--- src/rtl/sobel_window_gen_if.sv ---
// Handshake bundle between a pixel source, sobel_window_gen and its 3x3 window sink.
interface sobel_window_gen_if #(
  parameter int unsigned WIDTH  = 5,
  parameter int unsigned HEIGHT = 5,
  parameter int unsigned PIX_W  = 8
);
  localparam int unsigned RW = $clog2(HEIGHT);
  localparam int unsigned CW = $clog2(WIDTH);

  logic               in_valid;
  logic               in_ready;
  logic [PIX_W-1:0]   in_data;
  logic               out_valid;
  logic               out_ready;
  logic [9*PIX_W-1:0] out_win;
  logic [RW-1:0]      out_row;
  logic [CW-1:0]      out_col;
  logic               out_last;
  logic               frame_done;

  // Pixel source / window sink side
  modport master (
    output in_valid, in_data, out_ready,
    input  in_ready, out_valid, out_win, out_row, out_col, out_last, frame_done
  );

  // Window generator side
  modport slave (
    input  in_valid, in_data, out_ready,
    output in_ready, out_valid, out_win, out_row, out_col, out_last, frame_done
  );
endinterface

--- src/rtl/sobel_window_gen.sv ---
// Streaming 3x3 window generator with replicate-edge padding over a 3-row circular buffer.
module sobel_window_gen #(
  parameter int unsigned WIDTH  = 5,
  parameter int unsigned HEIGHT = 5,
  parameter int unsigned PIX_W  = 8
) (
  input  logic              clk,
  input  logic              rst,
  sobel_window_gen_if.slave bus
);
  localparam int unsigned RW = $clog2(HEIGHT);
  localparam int unsigned CW = $clog2(WIDTH);
  localparam int unsigned XW = RW + 1;
  localparam int unsigned WW = 9 * PIX_W;
  localparam logic [RW-1:0] ROW_LAST = RW'(HEIGHT - 1);
  localparam logic [CW-1:0] COL_LAST = CW'(WIDTH - 1);

  function automatic logic [1:0] slot_inc(input logic [1:0] s);
    return (s == 2'd2) ? 2'd0 : s + 2'd1;
  endfunction

  function automatic logic [1:0] slot_dec(input logic [1:0] s);
    return (s == 2'd0) ? 2'd2 : s - 2'd1;
  endfunction

  logic [PIX_W-1:0] line_buf [3][WIDTH];

  // Ingest position (next pixel expected) and emit position (next window to load)
  logic [RW-1:0] ir, er, ir_n, er_n;
  logic [CW-1:0] ic, ec, ic_n, ec_n;
  logic [1:0]    wslot, eslot, wslot_n, eslot_n;
  logic          in_done, emit_done, in_done_n, emit_done_n;

  logic          in_ready_q, out_valid_q, out_last_q, frame_done_q;
  logic [WW-1:0] out_win_q;
  logic [RW-1:0] out_row_q;
  logic [CW-1:0] out_col_q;

  logic          in_xfer, out_xfer, frame_end, win_avail, load, in_ready_n;
  logic [RW-1:0] need_r;
  logic [CW-1:0] need_c;
  logic [XW-1:0] row_lim;
  logic [1:0]    rows [3];
  logic [CW-1:0] cols [3];
  logic [WW-1:0] win_c;

  // Next-state for ingest/emit counters, window availability and window gather
  always_comb begin
    in_xfer     = bus.in_valid & in_ready_q;
    out_xfer    = out_valid_q & bus.out_ready;
    frame_end   = out_xfer & out_last_q;
    ir_n        = ir;
    ic_n        = ic;
    wslot_n     = wslot;
    in_done_n   = in_done;
    er_n        = er;
    ec_n        = ec;
    eslot_n     = eslot;
    emit_done_n = emit_done;
    win_c       = '0;

    if (in_xfer) begin
      if (ic == COL_LAST) begin
        if (ir == ROW_LAST) begin
          in_done_n = 1'b1;
        end else begin
          ic_n    = '0;
          ir_n    = ir + 1'b1;
          wslot_n = slot_inc(wslot);
        end
      end else begin
        ic_n = ic + 1'b1;
      end
    end

    // Window is available once its bottom-right (clamped) pixel is in, counting this cycle's transfer
    need_r    = (er == ROW_LAST) ? er : er + 1'b1;
    need_c    = (ec == COL_LAST) ? ec : ec + 1'b1;
    win_avail = !emit_done && (in_done_n || (ir_n > need_r) ||
                               ((ir_n == need_r) && (ic_n > need_c)));
    load      = win_avail && (!out_valid_q || bus.out_ready);

    if (load) begin
      if (ec == COL_LAST) begin
        ec_n = '0;
        if (er == ROW_LAST) begin
          emit_done_n = 1'b1;
        end else begin
          er_n    = er + 1'b1;
          eslot_n = slot_inc(eslot);
        end
      end else begin
        ec_n = ec + 1'b1;
      end
    end

    // Source row may run at most one row ahead of the row being emitted
    row_lim = XW'(er_n) + XW'(1);
    if (row_lim < XW'(2)) begin
      row_lim = XW'(2);
    end
    in_ready_n = !in_done_n && (XW'(ir_n) <= row_lim);

    // Clamped neighbourhood; the pixel being written this cycle is forwarded from the input
    rows[0] = (er == '0) ? eslot : slot_dec(eslot);
    rows[1] = eslot;
    rows[2] = (er == ROW_LAST) ? eslot : slot_inc(eslot);
    cols[0] = (ec == '0) ? ec : ec - 1'b1;
    cols[1] = ec;
    cols[2] = need_c;
    for (int dr = 0; dr < 3; dr++) begin
      for (int dc = 0; dc < 3; dc++) begin
        if (in_xfer && (rows[dr] == wslot) && (cols[dc] == ic)) begin
          win_c[(3*dr+dc)*PIX_W +: PIX_W] = bus.in_data;
        end else begin
          win_c[(3*dr+dc)*PIX_W +: PIX_W] = line_buf[rows[dr]][cols[dc]];
        end
      end
    end
  end

  // Line buffer write; contents need no reset
  always_ff @(posedge clk) begin
    if (in_xfer) begin
      line_buf[wslot][ic] <= bus.in_data;
    end
  end

  // Counter and output register update
  always_ff @(posedge clk) begin
    if (rst) begin
      ir           <= '0;
      ic           <= '0;
      er           <= '0;
      ec           <= '0;
      wslot        <= '0;
      eslot        <= '0;
      in_done      <= 1'b0;
      emit_done    <= 1'b0;
      in_ready_q   <= 1'b0;
      out_valid_q  <= 1'b0;
      out_win_q    <= '0;
      out_row_q    <= '0;
      out_col_q    <= '0;
      out_last_q   <= 1'b0;
      frame_done_q <= 1'b0;
    end else if (frame_end) begin
      ir           <= '0;
      ic           <= '0;
      er           <= '0;
      ec           <= '0;
      wslot        <= '0;
      eslot        <= '0;
      in_done      <= 1'b0;
      emit_done    <= 1'b0;
      in_ready_q   <= 1'b1;
      out_valid_q  <= 1'b0;
      out_last_q   <= 1'b0;
      frame_done_q <= 1'b1;
    end else begin
      ir           <= ir_n;
      ic           <= ic_n;
      er           <= er_n;
      ec           <= ec_n;
      wslot        <= wslot_n;
      eslot        <= eslot_n;
      in_done      <= in_done_n;
      emit_done    <= emit_done_n;
      in_ready_q   <= in_ready_n;
      frame_done_q <= 1'b0;
      if (load) begin
        out_valid_q <= 1'b1;
        out_win_q   <= win_c;
        out_row_q   <= er;
        out_col_q   <= ec;
        out_last_q  <= (er == ROW_LAST) && (ec == COL_LAST);
      end else if (out_xfer) begin
        out_valid_q <= 1'b0;
      end
    end
  end

  assign bus.in_ready   = in_ready_q;
  assign bus.out_valid  = out_valid_q;
  assign bus.out_win    = out_win_q;
  assign bus.out_row    = out_row_q;
  assign bus.out_col    = out_col_q;
  assign bus.out_last   = out_last_q;
  assign bus.frame_done = frame_done_q;
endmodule

--- src/flat_wrapper.sv ---
// flat-port wrapper written by rule: the top's interface ports become plain ports
module sobel_window_gen_flat 
#(
  parameter int unsigned WIDTH  = 5,
  parameter int unsigned HEIGHT = 5,
  parameter int unsigned PIX_W  = 8
)
  (clk, rst, bus_in_valid, bus_in_data, bus_out_ready, bus_in_ready, bus_out_valid, bus_out_win, bus_out_row, bus_out_col, bus_out_last, bus_frame_done);
  sobel_window_gen_if #(.WIDTH(WIDTH), .HEIGHT(HEIGHT), .PIX_W(PIX_W)) bus_i ();
  input  logic clk;
  input  logic rst;
  input wire logic [$bits(bus_i.in_valid)-1:0] bus_in_valid;
  input wire logic [$bits(bus_i.in_data)-1:0] bus_in_data;
  input wire logic [$bits(bus_i.out_ready)-1:0] bus_out_ready;
  output wire logic [$bits(bus_i.in_ready)-1:0] bus_in_ready;
  output wire logic [$bits(bus_i.out_valid)-1:0] bus_out_valid;
  output wire logic [$bits(bus_i.out_win)-1:0] bus_out_win;
  output wire logic [$bits(bus_i.out_row)-1:0] bus_out_row;
  output wire logic [$bits(bus_i.out_col)-1:0] bus_out_col;
  output wire logic [$bits(bus_i.out_last)-1:0] bus_out_last;
  output wire logic [$bits(bus_i.frame_done)-1:0] bus_frame_done;
  assign bus_i.in_valid = bus_in_valid;
  assign bus_i.in_data = bus_in_data;
  assign bus_i.out_ready = bus_out_ready;
  assign bus_in_ready = bus_i.in_ready;
  assign bus_out_valid = bus_i.out_valid;
  assign bus_out_win = bus_i.out_win;
  assign bus_out_row = bus_i.out_row;
  assign bus_out_col = bus_i.out_col;
  assign bus_out_last = bus_i.out_last;
  assign bus_frame_done = bus_i.frame_done;
  sobel_window_gen #(.WIDTH(WIDTH), .HEIGHT(HEIGHT), .PIX_W(PIX_W)) u_core (.clk(clk), .rst(rst), .bus(bus_i));
endmodule
--- config.mk ---
export PLATFORM = ihp-sg13g2
export DESIGN_NAME = sobel_window_gen_flat
export DESIGN_NICKNAME = d
export VERILOG_FILES = /design/src/rtl/sobel_window_gen_if.sv /design/src/rtl/sobel_window_gen.sv /design/src/flat_wrapper.sv
export SDC_FILE = /design/constraint.sdc
export NUM_CORES = 1
export LEC_CHECK = 0
export BUFFER_PORTS_ARGS = -buffer_cell sg13g2_buf_2
export CAP_MARGIN = 40
export CORE_MARGIN = 17
export CORE_UTILIZATION = 50
export DETAILED_ROUTE_END_ITERATION = 7
export GPL_TIMING_DRIVEN = 0
export PLACE_DENSITY = 0.79
export SLEW_MARGIN = 30
export SYNTH_ARGS = -nofsm -noshare
export SYNTH_HDL_FRONTEND = slang
export SYNTH_SLANG_ARGS = --single-unit
--- constraint.sdc ---
create_clock -name clk -period 2.15 [get_ports clk]
set_clock_uncertainty 0.1 [all_clocks]
set_input_delay 0 -clock clk [delete_from_list [all_inputs] [get_ports clk]]
set_output_delay 0 -clock clk [all_outputs]
set_load 0.005 [all_outputs]
* After elaboration in Yosys (flattened, before gate mapping) *
Memories as Yosys holds them, arrays and structs flattened. A register that Yosys moved wholly into a read port is not among the register bits.
Index checks and enable logic that the tools add are counted.
Widths: inputs -> output; s select.

word-level totals
  memory bits (writable) = 120
  output and inout port bits = 82
  memories kept = 1
  memory bits (read-only) = 0
  register bits = 100
  latch bits = 0

memories
  name             words  bits a word  rd ports  clocked after memory_dff  wr ports  RTL line                source
  u_core.line_buf  3      40           3         1                         1         sobel_window_gen.sv:26  logic [PIX_W-1:0] line_buf [3][WIDTH];

cells by class
  multipliers = 0
  bitwise gates (word level) = 9
  equality and inequality tests = 13
  div/mod/pow operators = 0
  reduce and logical (&&, ||, !) cells = 33
  add/subtract/negate cells = 9
  $lt $le $gt $ge = 9
  shift-type cells = 0
  mux-type cells = 67

operators by type and width
  operator             count
  $mux 8               28
  $bmux 8 s3           9
  $mux 40              1
  $mux 3               12
  $demux 8 s3          1
  $logic_and 1x1->1    18
  $ge 4x4->1 const B   4
  $not 3->4            4
  $mux 2               7
  $add 3x1->3 const B  4
  $eq 3x3->1           4
  $eq 3x3->1 const B   4
  $mux 1               8
  $eq 2x2->1           3
  $gt 3x3->1           2
  $logic_not 3->1      2
  $reduce_and 3->1     2
  $add 2x1->2 const B  2
  $add 3x1->4 const B  1
  $eq 2x2->1 const B   2
  $le 3x4->1           1
  $lt 4x1->1 const B   1
  $lt 4x2->1 const B   1
  $mux 4               1
  other kinds (10)     18

* Depth between registers and ports, before layout *
Gate-level depths: netlist of run 1.

  word-level depth = 16
  gate-level depth with buffers = 15
  gate-level depth less buffers = 9

* Worst setup path after synthesis of run 1 *
No wires, ideal clock.

  kind = reg-to-reg
  start = register u_core.in_ready_q (netlist: u_core.bus.in_ready)
  end = register u_core.out_win_q[7] (netlist: u_core.bus.out_win[7])
  data required time = 1923 ps
  cell stages (with the launch flop) = 15
  arrival time = 1595 ps
  period minus slack after synthesis = 1822 ps
  buffers on the path = 5
  library setup time = 127 ps
  setup slack = 328 ps
  cells stage by stage = dfrbpq_1 buf_8 nand3b_1 buf_4 or4_1 buf_1 a21o_1 nor4_1 o21ai_1 a21o_1 buf_8 or2_1 buf_4 or2_1 o21ai_1

on the way
  longest elaborated chain between the ends = 8
  elaborated cells between the ends (all ways) = 16

ends and longest elaborated chain
  element                                                RTL line                                        source
  start: declaration                                     sobel_window_gen.sv:34                          logic in_ready_q, out_valid_q, out_last_q, frame_done_q;
  start signal: assignment                               sobel_window_gen.sv:169                         in_ready_q <= in_ready_n;
  $and 1x1->1 (*)                                        sobel_window_gen.sv:49                          in_xfer = bus.in_valid & in_ready_q;
  $mux 3                                                 sobel_window_gen.sv:62                          if (in_xfer) begin
  $gt 3x3->1 (tied with other cells)                     sobel_window_gen.sv:79                          win_avail = !emit_done && (in_done_n || (ir_n > need_r) ||
  $logic_or 1x1->1 or $logic_and 1x1->1 (tied branches)  sobel_window_gen.sv:79, sobel_window_gen.sv:80
  $logic_or 1x1->1                                       sobel_window_gen.sv:79
  $logic_and 1x1->1                                      sobel_window_gen.sv:79
  $logic_and 1x1->1                                      sobel_window_gen.sv:81                          load = win_avail && (!out_valid_q || bus.out_ready);
  $reduce_and 2->1 (no source line)                      n/a
  end signal: assignment                                 sobel_window_gen.sv:173                         out_win_q <= win_c;
  end: declaration                                       sobel_window_gen.sv:35                          logic [WW-1:0] out_win_q;

Every way passes the cells marked *; elsewhere a longest branch is shown, timed or not.
A chain may end at the register's enable or synchronous reset.

* Worst setup path in the final report of run 1 *
  start = register u_core.er[0]
  end = register u_core.out_win_q[16] (netlist: u_core.bus.out_win[16])

on the way
  longest elaborated chain between the ends = 8
  elaborated cells between the ends (all ways) = 21

ends and longest elaborated chain
  element                                                RTL line                                        source
  start: declaration                                     sobel_window_gen.sv:29                          logic [RW-1:0] ir, er, ir_n, er_n;
  start signal: assignment                               sobel_window_gen.sv:163                         er <= er_n;
  $add 3x1->3 or $eq 3x3->1 (tied branches)              sobel_window_gen.sv:77                          need_r = (er == ROW_LAST) ? er : er + 1'b1;
  $mux 3                                                 sobel_window_gen.sv:77
  $gt 3x3->1 or $eq 3x3->1 (tied branches)               sobel_window_gen.sv:79, sobel_window_gen.sv:80
  $logic_or 1x1->1 or $logic_and 1x1->1 (tied branches)  sobel_window_gen.sv:79, sobel_window_gen.sv:80
  $logic_or 1x1->1                                       sobel_window_gen.sv:79
  $logic_and 1x1->1                                      sobel_window_gen.sv:79
  $logic_and 1x1->1                                      sobel_window_gen.sv:81
  $reduce_and 2->1 (no source line)                      n/a

Parallel ways exist; a longest one is shown, timed or not. The select of a mux whose other input is x is not followed.

==> key figures, run 1 <==
Run status
  – Status: finished, violations left
  – Violated checks: negative setup slack

Setup path
  – Data required time of the worst path: 2.23 ns
  – Largest driver fanout on the critical path: 5
  – Kind of end point of the critical path: flop
  – Number of cell instances on the worst register-to-register path: 13
  – Critical setup path kind: flop to flop
  – Arrival time at the worst endpoint: 2.33 ns
  – Crit start category: flop

STA
  – Number of max-slew violations in the final report: 0
  – RSZ-0062 raised after global routing: yes
  – Fin crit share: 105%
  – Fin crit period: 2.25 ns
  – Worst Tran Pin Value: 0.424 ns
  – Final setup viols: 52
  – Final Hold Slack: 0.197 ns
  – Pins over their fanout limit: 0
  – Slew headroom: 83.1%
  – Hold violation count in the final report: 0
  – Worst Setup Slack, final: -0.101 ns
  – Peak Freq: 0.444 GHz

CTS
  – Clock net sink count: 222
  – Reg clk slew, reported paths: 0.03 ns
  – Root Buffer Master: sg13g2_buf_8
  – H-tree Lvls: 2
  – Clock tree from TritonCTS: done
  – Worst-Skew Late Latency: 0.31 ns
  – Maximum clock insertion buffer count: 3
  – Number of buffers created by CTS: 33

Yosys
  – Mean post-synth cell area: 15.9 sq um
  – Sequential fraction of the synthesis area: 35.9%
  – Dominant combinational cell family by area after synthesis: multiplexers
  – Synthesized flop and latch total: 222
  – Count of yosys warnings during synthesis: 1
  – Compound-gate portion of the synthesized area: 13.8%
  – Synth Flop Type: sg13g2_dfrbpq_1
  – Share of synthesized cell area in and, or, nand and nor gates: 18.1%
  – Cell area after synthesis: 30300 sq um
  – Number of library cell types mapped by synthesis: 35
  – Xor/xnor share of the synthesized area: 0.863%
  – Post-synthesis instance total: 1903
  – Multiplexer fraction of the synthesized cell area: 22.5%

Worst hold path
  – Worst hold stages: 2
  – Worst min-delay path category: flop to flop

GRT
  – Antenna violations before repair: 0
  – Vias in the first global route: 16400
  – Aggregate global-route resource usage: 14.2%
  – Grt ovf: 0
  – Largest net degree at the start of global routing: 9
  – Wire length of the first global-routing pass: 127 mm

Place
  – Post-placement cell count: 2355
  – Estimated wirelength of the detail-placed design: 70.0 mm
  – Final RePlAce weighted congestion: 0.604
  – Port Buffers: 83
  – Area post-placement: 33700 sq um

Detailed routing
  – Post-DR vias/cell: 7.03
  – DRC violations left: 0
  – Via count: 17600
  – Number of nets with antenna violations after detailed routing: 0
  – Pre-antenna DRT Iters: 6
  – WL final: 90.2 mm
  – DR WL/cell: 36.0 microns
  – Drt first-iter violations: 1975

Floorplan
  – Num rows: 64
  – Die width: 280 microns
  – Initial core utilization: 51.0%
  – Chip height: 280 microns
  – Count of pins on the block boundary: 94
  – Area of the core: 59300 sq um
  – Die Area: 78400 sq um
  – Number of tapcells: 0

Pwr
  – Total Power Consumption: 10.4 mW
  – Worst VDD drop: 0.00793 V
  – Leakage power: 1630 nW
  – Power per standard cell area: 272 nW/um^2

Flow run
  – Max Cap Viol: 0

Finish
  – Final cell count without fillers: 2506
  – Antenna cell count: 0
  – Area overhead of the layout relative to synthesis: 26.1%
  – Share of post-route cells with drive strength above 1: 17.6%
  – Summed area of non-filler cells in the final layout: 38200 sq um
  – Layout net count: 2519
## sequential cells by signal, indices dropped and copies added, names as in the netlist, 2 cells and up, named ones only
signal	count
u_core.ec	3
u_core.ir	3
u_core.line_buf	120
u_core.eslot	2
u_core.er	3
u_core.bus.out_win	72
u_core.bus.out_row	3
u_core.ic	3
u_core.wslot	2
u_core.bus.out_col	3
## Yosys cell counts, types with 5 or more instances
cell type          n  area (sq um)
sg13g2_a21o_1     18           229
sg13g2_a21oi_1   118          1070
sg13g2_a221oi_1   57           827
sg13g2_a22oi_1    48           521
sg13g2_and2_1     24           218
sg13g2_and3_1     10           127
sg13g2_buf_1     134           973
sg13g2_buf_2      40           363
sg13g2_buf_4      30           435
sg13g2_buf_8      24           566
sg13g2_dfrbpq_1  222         10900
sg13g2_inv_1      47           256
sg13g2_mux2_1    344          6240
sg13g2_mux4_1     15           572
sg13g2_nand2_1   167          1210
sg13g2_nand2b_1   54           490
sg13g2_nand3_1    24           218
sg13g2_nand3b_1   41           521
sg13g2_nand4_1     7          76.2
sg13g2_nor2_1    148          1070
sg13g2_nor2_2      5          54.4
sg13g2_nor2b_1    37           336
sg13g2_nor3_1     35           318
sg13g2_nor3_2      6          98.0
sg13g2_nor4_1     14           152
sg13g2_o21ai_1   166          1510
sg13g2_or2_1       7          63.5
sg13g2_or3_1      33           419
sg13g2_xnor2_1    12           174
sg13g2_xor2_1      6          87.1
## critical path: stages (launching register included)
cell             delay (ns)
sg13g2_dfrbpq_2        0.21
sg13g2_buf_8           0.09
sg13g2_nor3_2          0.19
sg13g2_and2_1          0.14
sg13g2_a21o_1          0.09
sg13g2_buf_8           0.09
sg13g2_buf_16          0.07
sg13g2_buf_16          0.07
sg13g2_buf_1           0.10
sg13g2_mux2_1          0.18
sg13g2_mux2_1          0.18
sg13g2_mux2_1          0.14
sg13g2_a221oi_1        0.36
sg13g2_o21ai_1         0.12
## power by group
part | internal, mW | switching [mW] | total [mW]
logic | 0.574 | 0.663 | 1.24
clock network | 2.05 | 1.24 | 3.29
registers | 5.74 | 0.0990 | 5.84
## per-stage QoR
step                      utilization (%)  setup WS (ns)  setup TNS (ns)
after floorplan                         -          0.328               0
after global placement               55.0         -0.125          -0.771
after detailed placement             56.8         -0.828          -38.75
after CTS                            61.7        -0.0395          -0.157
after global routing                 64.3         -0.219          -12.15
final                                64.3         -0.101           -1.75
## logic make-up after synthesis
logic type,Yosys count
simple gates,618
other cells,1
buf+inv,276
compound gates,409
flops,222
xor+xnor,18
mux,359
## layout make-up
| type | count | area, sq um |
|---|---|---|
| Timing Repair Buffer | 357 | 4160 |
| Inverter | 47 | 259 |
| Sequential cell | 222 | 10900 |
| Fill cell | 2781 | 21200 |
| Clock inverter | 1 | 7.26 |
| Buffer | 220 | 2600 |
| Multi-Input combinational cell | 1404 | 17300 |
| Clock buffer | 33 | 1390 |
| Tie cell | 222 | 1610 |
## cells in the final DEF (no fill, tap or decap), drive strengths merged, types with 33 or more instances in the layout
| cell type | instances |
|---|---|
| buf | 598 |
| nor2b | 37 |
| a221oi | 57 |
| nand2 | 167 |
| mux2 | 344 |
| nor2 | 153 |
| dfrbpq | 222 |
| nand3b | 41 |
| inv | 48 |
| a22oi | 48 |
| tiehi | 222 |
| nand2b | 54 |
| o21ai | 166 |
| nor3 | 41 |
| or3 | 33 |
| a21oi | 120 |
## timing repair
item,in CTS,in global routing
endpoints found under the setup margin,89,86
pin swaps,62,71
hold buffers,12,0
setup buffers,74,46
endpoints found under the hold margin,47,0
resized for setup,160,174
## worst paths after layout
path                                              from                     end  slack (ns)
worst max-delay path                      u_core.er[0]  u_core.bus.out_win[16]       -0.10
worst max register to register            u_core.er[0]  u_core.bus.out_win[16]       -0.10
worst min-delay path            u_core.bus.out_win[47]  u_core.bus.out_win[47]        0.20
worst min register to register  u_core.bus.out_win[47]  u_core.bus.out_win[47]        0.20
## per-layer routing
| layer | track usage (%) | part of all wire [%] | wire (microns) |
|---|---|---|---|
| Metal5 | 0 | 0.27 | 244 |
| Metal4 | 2.63 | 15 | 13600 |
| Metal3 | 21.4 | 42 | 37600 |
| Metal2 | 34.5 | 43 | 38800 |
No activity file was read; power rests on OpenSTA's default activity.
==> inputs of run 2 (changes only) <==
--- a/config.mk
+++ b/config.mk
@@ -17,2 +17,3 @@
 export SYNTH_HDL_FRONTEND = slang
 export SYNTH_SLANG_ARGS = --single-unit
+export TNS_END_PERCENT = 1
==> constraint.sdc (replaced) <==
create_clock -name clk -period 2.15 [get_ports clk]
set_clock_uncertainty 0.1 [all_clocks]
set_input_delay 0.43 -clock clk [delete_from_list [all_inputs] [get_ports clk]]
set_output_delay 0.43 -clock clk [all_outputs]
set_load 0.005 [all_outputs]
==> key figures, run 2 (same netlist as run 1, synthesis figures left out) <==
Place
  – Port Buffers: 83 (unchanged)
  – DP Worst Slack: -0.828 ns (unchanged)
  – Post-placement cell count: 2355 (unchanged)
  – Final RePlAce weighted congestion: 0.604 (unchanged)
  – Estimated wirelength of the detail-placed design: 70.0 mm (unchanged)

Setup path
  – Data required time of the worst path: 2.23 ns (about the same)
  – Arrival time at the worst endpoint: 2.37 ns (was 2.33 ns)
  – Slowest stage delay, CP: 0.20 ns (was 0.36 ns)
  – Critical path's most frequent cell: sg13g2_buf_1 (was sg13g2_mux2_1)
  – Critical setup path kind: flop to flop (unchanged)
  – Startpoint of the worst setup timing path: u_core.bus.in_ready (was u_core.er[0])
  – Crit start category: flop (unchanged)
  – Worst path buffer plus inverter count: 7 (was 5)
  – Kind of end point of the critical path: flop (unchanged)
  – Critical Path, Cell by Cell: nand3b_1, buf_4, buf_8, buf_16, a21o_1, a221oi_1, buf_1, nand3_1, buf_1, a21o_1, a21oi_2, buf_1, buf_1, nor2_2, mux2_1, nor2b_1 (was buf_8, nor3_2, and2_1, a21o_1, buf_8, buf_16, buf_16, buf_1, mux2_1, mux2_1, mux2_1, a221oi_1, o21ai_1)
  – Delay-heaviest family, CP: buffers and inverters (was compound AO/OA/AOI/OAI gates)
  – Largest driver fanout on the critical path: 8 (was 5)
  – Slowest stage cell on the critical path: sg13g2_dfrbpq_2 (was sg13g2_a221oi_1)
  – Critical R2R Launch: u_core.bus.in_ready (was u_core.er[0])

STA
  – Worst Tran Pin Value: 0.428 ns (was 0.424 ns)
  – Fin crit share: 107% (was 105%)
  – Final setup viols: 55 (was 52)
  – RSZ-0062 raised after global routing: yes (unchanged)
  – Final Hold Slack: 0.197 ns (about the same)
  – Pins over their fanout limit: 0 (unchanged)
  – Final TNS setup: -1.96 ns (was -1.75 ns)
  – Number of max-slew violations in the final report: 0 (unchanged)
  – Hold violation count in the final report: 0 (unchanged)
  – Peak Freq: 0.436 GHz (was 0.444 GHz)
  – Slew headroom: 83.0% (was 83.1%)
  – Fin crit period: 2.29 ns (was 2.25 ns)
  – Worst Setup Slack, final: -0.144 ns (was -0.101 ns)

Run status
  – Status: finished, violations left (unchanged)
  – Violated checks: negative setup slack (unchanged)

Floorplan
  – Chip height: 280 microns (unchanged)
  – Die Area: 78400 sq um (unchanged)
  – Area of the core: 59300 sq um (unchanged)
  – Count of pins on the block boundary: 94 (unchanged)
  – Number of tapcells: 0 (unchanged)
  – Initial core utilization: 51.0% (unchanged)
  – Die width: 280 microns (unchanged)
  – Num rows: 64 (unchanged)

CTS
  – Number of buffers created by CTS: 33 (unchanged)
  – Reg clk slew, reported paths: 0.03 ns (about the same)
  – Root Buffer Master: sg13g2_buf_8 (unchanged)
  – Maximum clock insertion buffer count: 3 (unchanged)
  – H-tree Lvls: 2 (unchanged)
  – Clock tree from TritonCTS: done (unchanged)
  – Clock net sink count: 222 (unchanged)
  – Worst-Skew Late Latency: 0.31 ns (about the same)

Detailed routing
  – Post-DR vias/cell: 7.08 (was 7.03)
  – Pre-antenna DRT Iters: 5 (was 6)
  – DR WL/cell: 35.9 microns (was 36.0 microns)
  – Via count: 17500 (was 17600)
  – DRC violations left: 0 (unchanged)
  – Drt first-iter violations: 1941 (was 1975)
  – Number of nets with antenna violations after detailed routing: 0 (unchanged)
  – WL final: 88.8 mm (was 90.2 mm)

Finish
  – Area overhead of the layout relative to synthesis: 23.0% (was 26.1%)
  – Register with the most flip-flops: u_core.line_buf (unchanged)
  – Final cell count without fillers: 2474 (was 2506)
  – Most common cell after layout, fill and taps aside: sg13g2_mux2_1 (unchanged)
  – Fraction of the core area covered by cells at the end of the flow: 62.8% (was 64.3%)
  – Layout net count: 2487 (was 2519)
  – Antenna cell count: 0 (unchanged)
  – Number of flip-flops under the largest register name: 120 (unchanged)
  – Commonest non-fill, non-tap cells in the layout: 332 x sg13g2_mux2_1, 266 x sg13g2_buf_1, 222 x sg13g2_tiehi, 217 x sg13g2_dfrbpq_1, 173 x sg13g2_buf_2 (was 335 x sg13g2_mux2_1, 281 x sg13g2_buf_1, 222 x sg13g2_tiehi, 218 x sg13g2_dfrbpq_1, 167 x sg13g2_buf_2)
  – Share of post-route cells with drive strength above 1: 15.6% (was 17.6%)

GRT
  – Aggregate global-route resource usage: 14.1% (was 14.2%)
  – Antenna violations before repair: 0 (unchanged)
  – Largest net degree at the start of global routing: 9 (unchanged)
  – Grt ovf: 0 (unchanged)
  – Wire length of the first global-routing pass: 126 mm (was 127 mm)
  – Vias in the first global route: 16200 (was 16400)

Pwr
  – Worst VDD drop: 0.00411 V (was 0.00793 V)
  – Leakage power: 1650 nW (was 1630 nW)
  – Power per standard cell area: 277 nW/um^2 (was 272 nW/um^2)

Worst hold path
  – Worst min-delay path category: flop to flop (unchanged)
  – Start point of the worst hold path: u_core.bus.out_win[44] (was u_core.bus.out_win[47])

Flow run
  – Max Cap Viol: 0 (unchanged)
## run 2: changes by cell type in the layout (fill, tap and decap cells not counted), moves of 12 or more
| cell | previous run | this run |
|---|---|---|
| sg13g2_a21oi_1 | 92 | 110 |
| sg13g2_a21oi_2 | 28 | 10 |
| sg13g2_nand2_1 | 130 | 154 |
| sg13g2_buf_1 | 281 | 266 |
| sg13g2_nand2_2 | 37 | 13 |
| sg13g2_dlygate4sd3_1 | 12 | 0 |
## run 2: area by class of cell
cell class / count / area [sq um]
buffer: 223 / 2570
clock inverter: 1 / 7.26
sequential: 222 / 10900
timing repair buffer: 322 / 3540
multi-input combinational: 1404 / 17000
clock buffer: 33 / 1390
fill: 2907 / 22100
inverter: 47 / 258
tie: 222 / 1610
## run 2: layer usage
layer | vias up | wire length (microns) | GRT usage, %
Metal5 | - | 470 | 0
Metal4 | 74 | 12800 | 2.72
Metal3 | 1543 | 37200 | 21.4
Metal2 | 8051 | 38400 | 33.9
Metal1 | 7839 | - | -
## run 2: metrics by stage
stage                     cell area, sq um  power (mW)
after detailed placement             33700        6.99
final                                37200        10.3
after floorplan                      31900        6.66
after CTS                            36200        10.2
after global placement               32600        6.93
after global routing                 37200        10.5
## run 2: final timing paths
kind | cells past startpoint | slack, ns | to
min reg2reg | 2 | 0.20 | u_core.bus.out_win[44]
max reg2reg | 16 | -0.14 | u_core.er[0]
max | 16 | -0.14 | u_core.er[0]
min | 2 | 0.20 | u_core.bus.out_win[44]
## run 2: what timing repair did
action | in CTS | in global routing
gates resized for setup | 148 | 109
pin swaps | 47 | 63
endpoints found under the hold margin | 0 | 0
setup buffers | 48 | 49
endpoints found under the setup margin | 89 | 89
hold buffers | 0 | 0
## run 2: report_power, final
| part | switching (mW) | internal [mW] |
|---|---|---|
| clock | 1.22 | 2.05 |
| sequential | 0.101 | 5.74 |
| combinational | 0.657 | 0.561 |
## run 2: worst min-delay path, stage by stage, from the launching register on
cell and delay [ns]:
sg13g2_dfrbpq_1 0.17, sg13g2_nand2_1 0.03, sg13g2_a21oi_1 0.05
==> inputs of run 3 (changes only) <==
Settings changed: CORE_UTILIZATION 50 to 55, MAX_ROUTING_LAYER from default to Metal4, PLACE_DENSITY 0.79 to 0.85.
==> key figures, run 3 (same netlist as run 1, synthesis figures left out) <==
Finish
  – Most common cell after layout, fill and taps aside: sg13g2_mux2_1 (unchanged)
  – Share of post-route cells with drive strength above 1: 15.7% (was 15.6%)
  – Layout net count: 2491 (was 2487)
  – Area overhead of the layout relative to synthesis: 22.9% (was 23.0%)
  – Number of flip-flops under the largest register name: 120 (unchanged)
  – # fillers: 2312 (was 2907)
  – Register with the most flip-flops: u_core.line_buf (unchanged)
  – Antenna cell count: 0 (unchanged)
  – Summed area of non-filler cells in the final layout: 37200 sq um (about the same)
  – Commonest non-fill, non-tap cells in the layout: 331 x sg13g2_mux2_1, 268 x sg13g2_buf_1, 222 x sg13g2_tiehi, 218 x sg13g2_dfrbpq_1, 170 x sg13g2_buf_2 (was 332 x sg13g2_mux2_1, 266 x sg13g2_buf_1, 222 x sg13g2_tiehi, 217 x sg13g2_dfrbpq_1, 173 x sg13g2_buf_2)

Detailed routing
  – DR WL/cell: 37.5 microns (was 35.9 microns)
  – Post-DR vias/cell: 7.31 (was 7.08)
  – Pre-antenna DRT Iters: 6 (was 5)
  – Wire length on Metal4: 15.1 mm (was 12.8 mm)
  – Number of nets with antenna violations after detailed routing: 0 (unchanged)
  – WL final: 92.9 mm (was 88.8 mm)
  – Top metal layer carrying routed signals: Metal4 (was Metal5)
  – Metal3 wirelength from detailed routing: 37.9 mm (was 37.2 mm)
  – Via count: 18100 (was 17500)
  – Metal2 Wirelength: 39.9 mm (was 38.4 mm)
  – Drt first-iter violations: 2332 (was 1941)
  – DRC violations left: 0 (unchanged)

Setup path
  – Largest driver fanout on the critical path: 8 (unchanged)
  – Kind of end point of the critical path: flop (unchanged)
  – Data required time of the worst path: 2.23 ns (about the same)
  – Number of cell instances on the worst register-to-register path: 15 (was 16)
  – Arrival time at the worst endpoint: 2.35 ns (was 2.37 ns)
  – Critical setup path kind: flop to flop (unchanged)
  – Crit start category: flop (unchanged)

Pwr
  – Leakage power: 1360 nW (was 1650 nW)
  – Power per standard cell area: 279 nW/um^2 (was 277 nW/um^2)
  – Worst VDD drop: 0.00530 V (was 0.00411 V)
  – Total Power Consumption: 10.4 mW (was 10.3 mW)

CTS
  – Clock tree from TritonCTS: done (unchanged)
  – Reg clk slew, reported paths: 0.03 ns (about the same)
  – Root Buffer Master: sg13g2_buf_8 (unchanged)
  – H-tree Lvls: 2 (unchanged)
  – Maximum clock insertion buffer count: 3 (unchanged)
  – Hold bufs inserted after CTS: 0 (unchanged)
  – Worst-Skew Late Latency: 0.32 ns (was 0.31 ns)
  – Number of buffers created by CTS: 33 (unchanged)
  – Clock net sink count: 222 (unchanged)

STA
  – Worst Tran Pin Value: 0.393 ns (was 0.428 ns)
  – Final Hold Slack: 0.196 ns (was 0.197 ns)
  – RSZ-0062 raised after global routing: yes (unchanged)
  – Fin crit period: 2.26 ns (was 2.29 ns)
  – Slew headroom: 84.3% (was 83.0%)
  – Worst Setup Slack, final: -0.113 ns (was -0.144 ns)
  – Peak Freq: 0.442 GHz (was 0.436 GHz)
  – Hold violation count in the final report: 0 (unchanged)
  – Final setup viols: 84 (was 55)
  – Fin crit share: 105% (was 107%)
  – Pins over their fanout limit: 0 (unchanged)
  – Number of max-slew violations in the final report: 0 (unchanged)

GRT
  – Vias in the first global route: 16900 (was 16200)
  – Largest net degree at the start of global routing: 9 (unchanged)
  – Aggregate global-route resource usage: 22.0% (was 14.1%)
  – Antenna violations before repair: 0 (unchanged)
  – Wire length of the first global-routing pass: 131 mm (was 126 mm)
  – Grt ovf: 0 (unchanged)

Place
  – Port Buffers: 83 (unchanged)
  – Estimated wirelength of the detail-placed design: 70.7 mm (was 70.0 mm)
  – DP Worst Slack: -0.842 ns (was -0.828 ns)
  – Final RePlAce weighted congestion: 0.732 (was 0.604)
  – Area post-placement: 33700 sq um (unchanged)

Worst hold path
  – Worst hold stages: 2 (unchanged)
  – Worst min-delay path category: flop to flop (unchanged)

Floorplan
  – Number of tapcells: 0 (unchanged)
  – Area of the core: 54000 sq um (was 59300 sq um)
  – Chip height: 269 microns (was 280 microns)
  – Die Area: 72100 sq um (was 78400 sq um)
  – Count of pins on the block boundary: 94 (unchanged)
  – Num rows: 61 (was 64)
  – Initial core utilization: 56.0% (was 51.0%)
  – Die width: 269 microns (was 280 microns)

Flow run
  – Max Cap Viol: 0 (unchanged)

Run status
  – Status: finished, violations left (unchanged)
  – Violated checks: negative setup slack (unchanged)
[run 3: final cells by class]
class                      count  area [sq um]  area share [%]
buffer                       222          2610            7.02
clock buffer                  33          1390            3.73
clock inverter                 1          7.26          0.0195
inverter                      47           258           0.693
multi-input combinational   1404         17000            45.7
sequential                   222         10900            29.3
tie                          222          1610            4.33
timing repair buffer         327          3450            9.29
[run 3: critical path, cell delays in order, from the launching register on]
cell             delay [ns]
sg13g2_dfrbpq_2        0.20
sg13g2_buf_1           0.08
sg13g2_nor2_2          0.14
sg13g2_and2_2          0.16
sg13g2_mux2_1          0.14
sg13g2_buf_8           0.11
sg13g2_buf_16          0.08
sg13g2_buf_16          0.08
sg13g2_buf_16          0.07
sg13g2_buf_16          0.07
sg13g2_mux2_1          0.18
sg13g2_o21ai_1         0.17
sg13g2_buf_1           0.12
sg13g2_o21ai_1         0.05
sg13g2_a221oi_1        0.25
sg13g2_o21ai_1         0.13
[run 3: layer usage]
layer / global-route usage [%] / vias up
Metal1: - / 7835
Metal2: 38.5 / 8359
Metal3: 23.1 / 1923
Metal4: 3.97 / 0
Metal5: - / -
[run 3: worst paths after layout]
| check | startpoint | endpoint | slack, ns |
|---|---|---|---|
| setup reg to reg | u_core.er[0] | u_core.bus.out_win[61] | -0.11 |
| hold / removal | u_core.bus.out_win[15] | u_core.bus.out_win[15] | 0.20 |
| setup / recovery | u_core.er[0] | u_core.bus.out_win[61] | -0.11 |
| hold reg to reg | u_core.bus.out_win[15] | u_core.bus.out_win[15] | 0.20 |
[run 3: what timing repair did]
item,CTS,global route
setup endpoints to repair,87,93
setup buffers,60,43
gates resized for setup,160,106
pin swaps,48,67
[run 3: power by group]
part           switching [mW]  internal [mW]  total, mW
sequential              0.109           5.74       5.85
clock                    1.25           2.05       3.30
combinational           0.676          0.566       1.24
[run 3: through the flow]
step | instances | TNS [ns] | utilization (%)
3_3_place_gp | 2207 | -3.90 | 60.4
4_1_cts | 2444 | -0.244 | 67.3
6_report | 2478 | -4.34 | 68.9
2_1_floorplan | 2124 | 0 | -
3_5_place_dp | 2355 | -52.57 | 62.4
5_1_grt | 2478 | -10.18 | 68.9
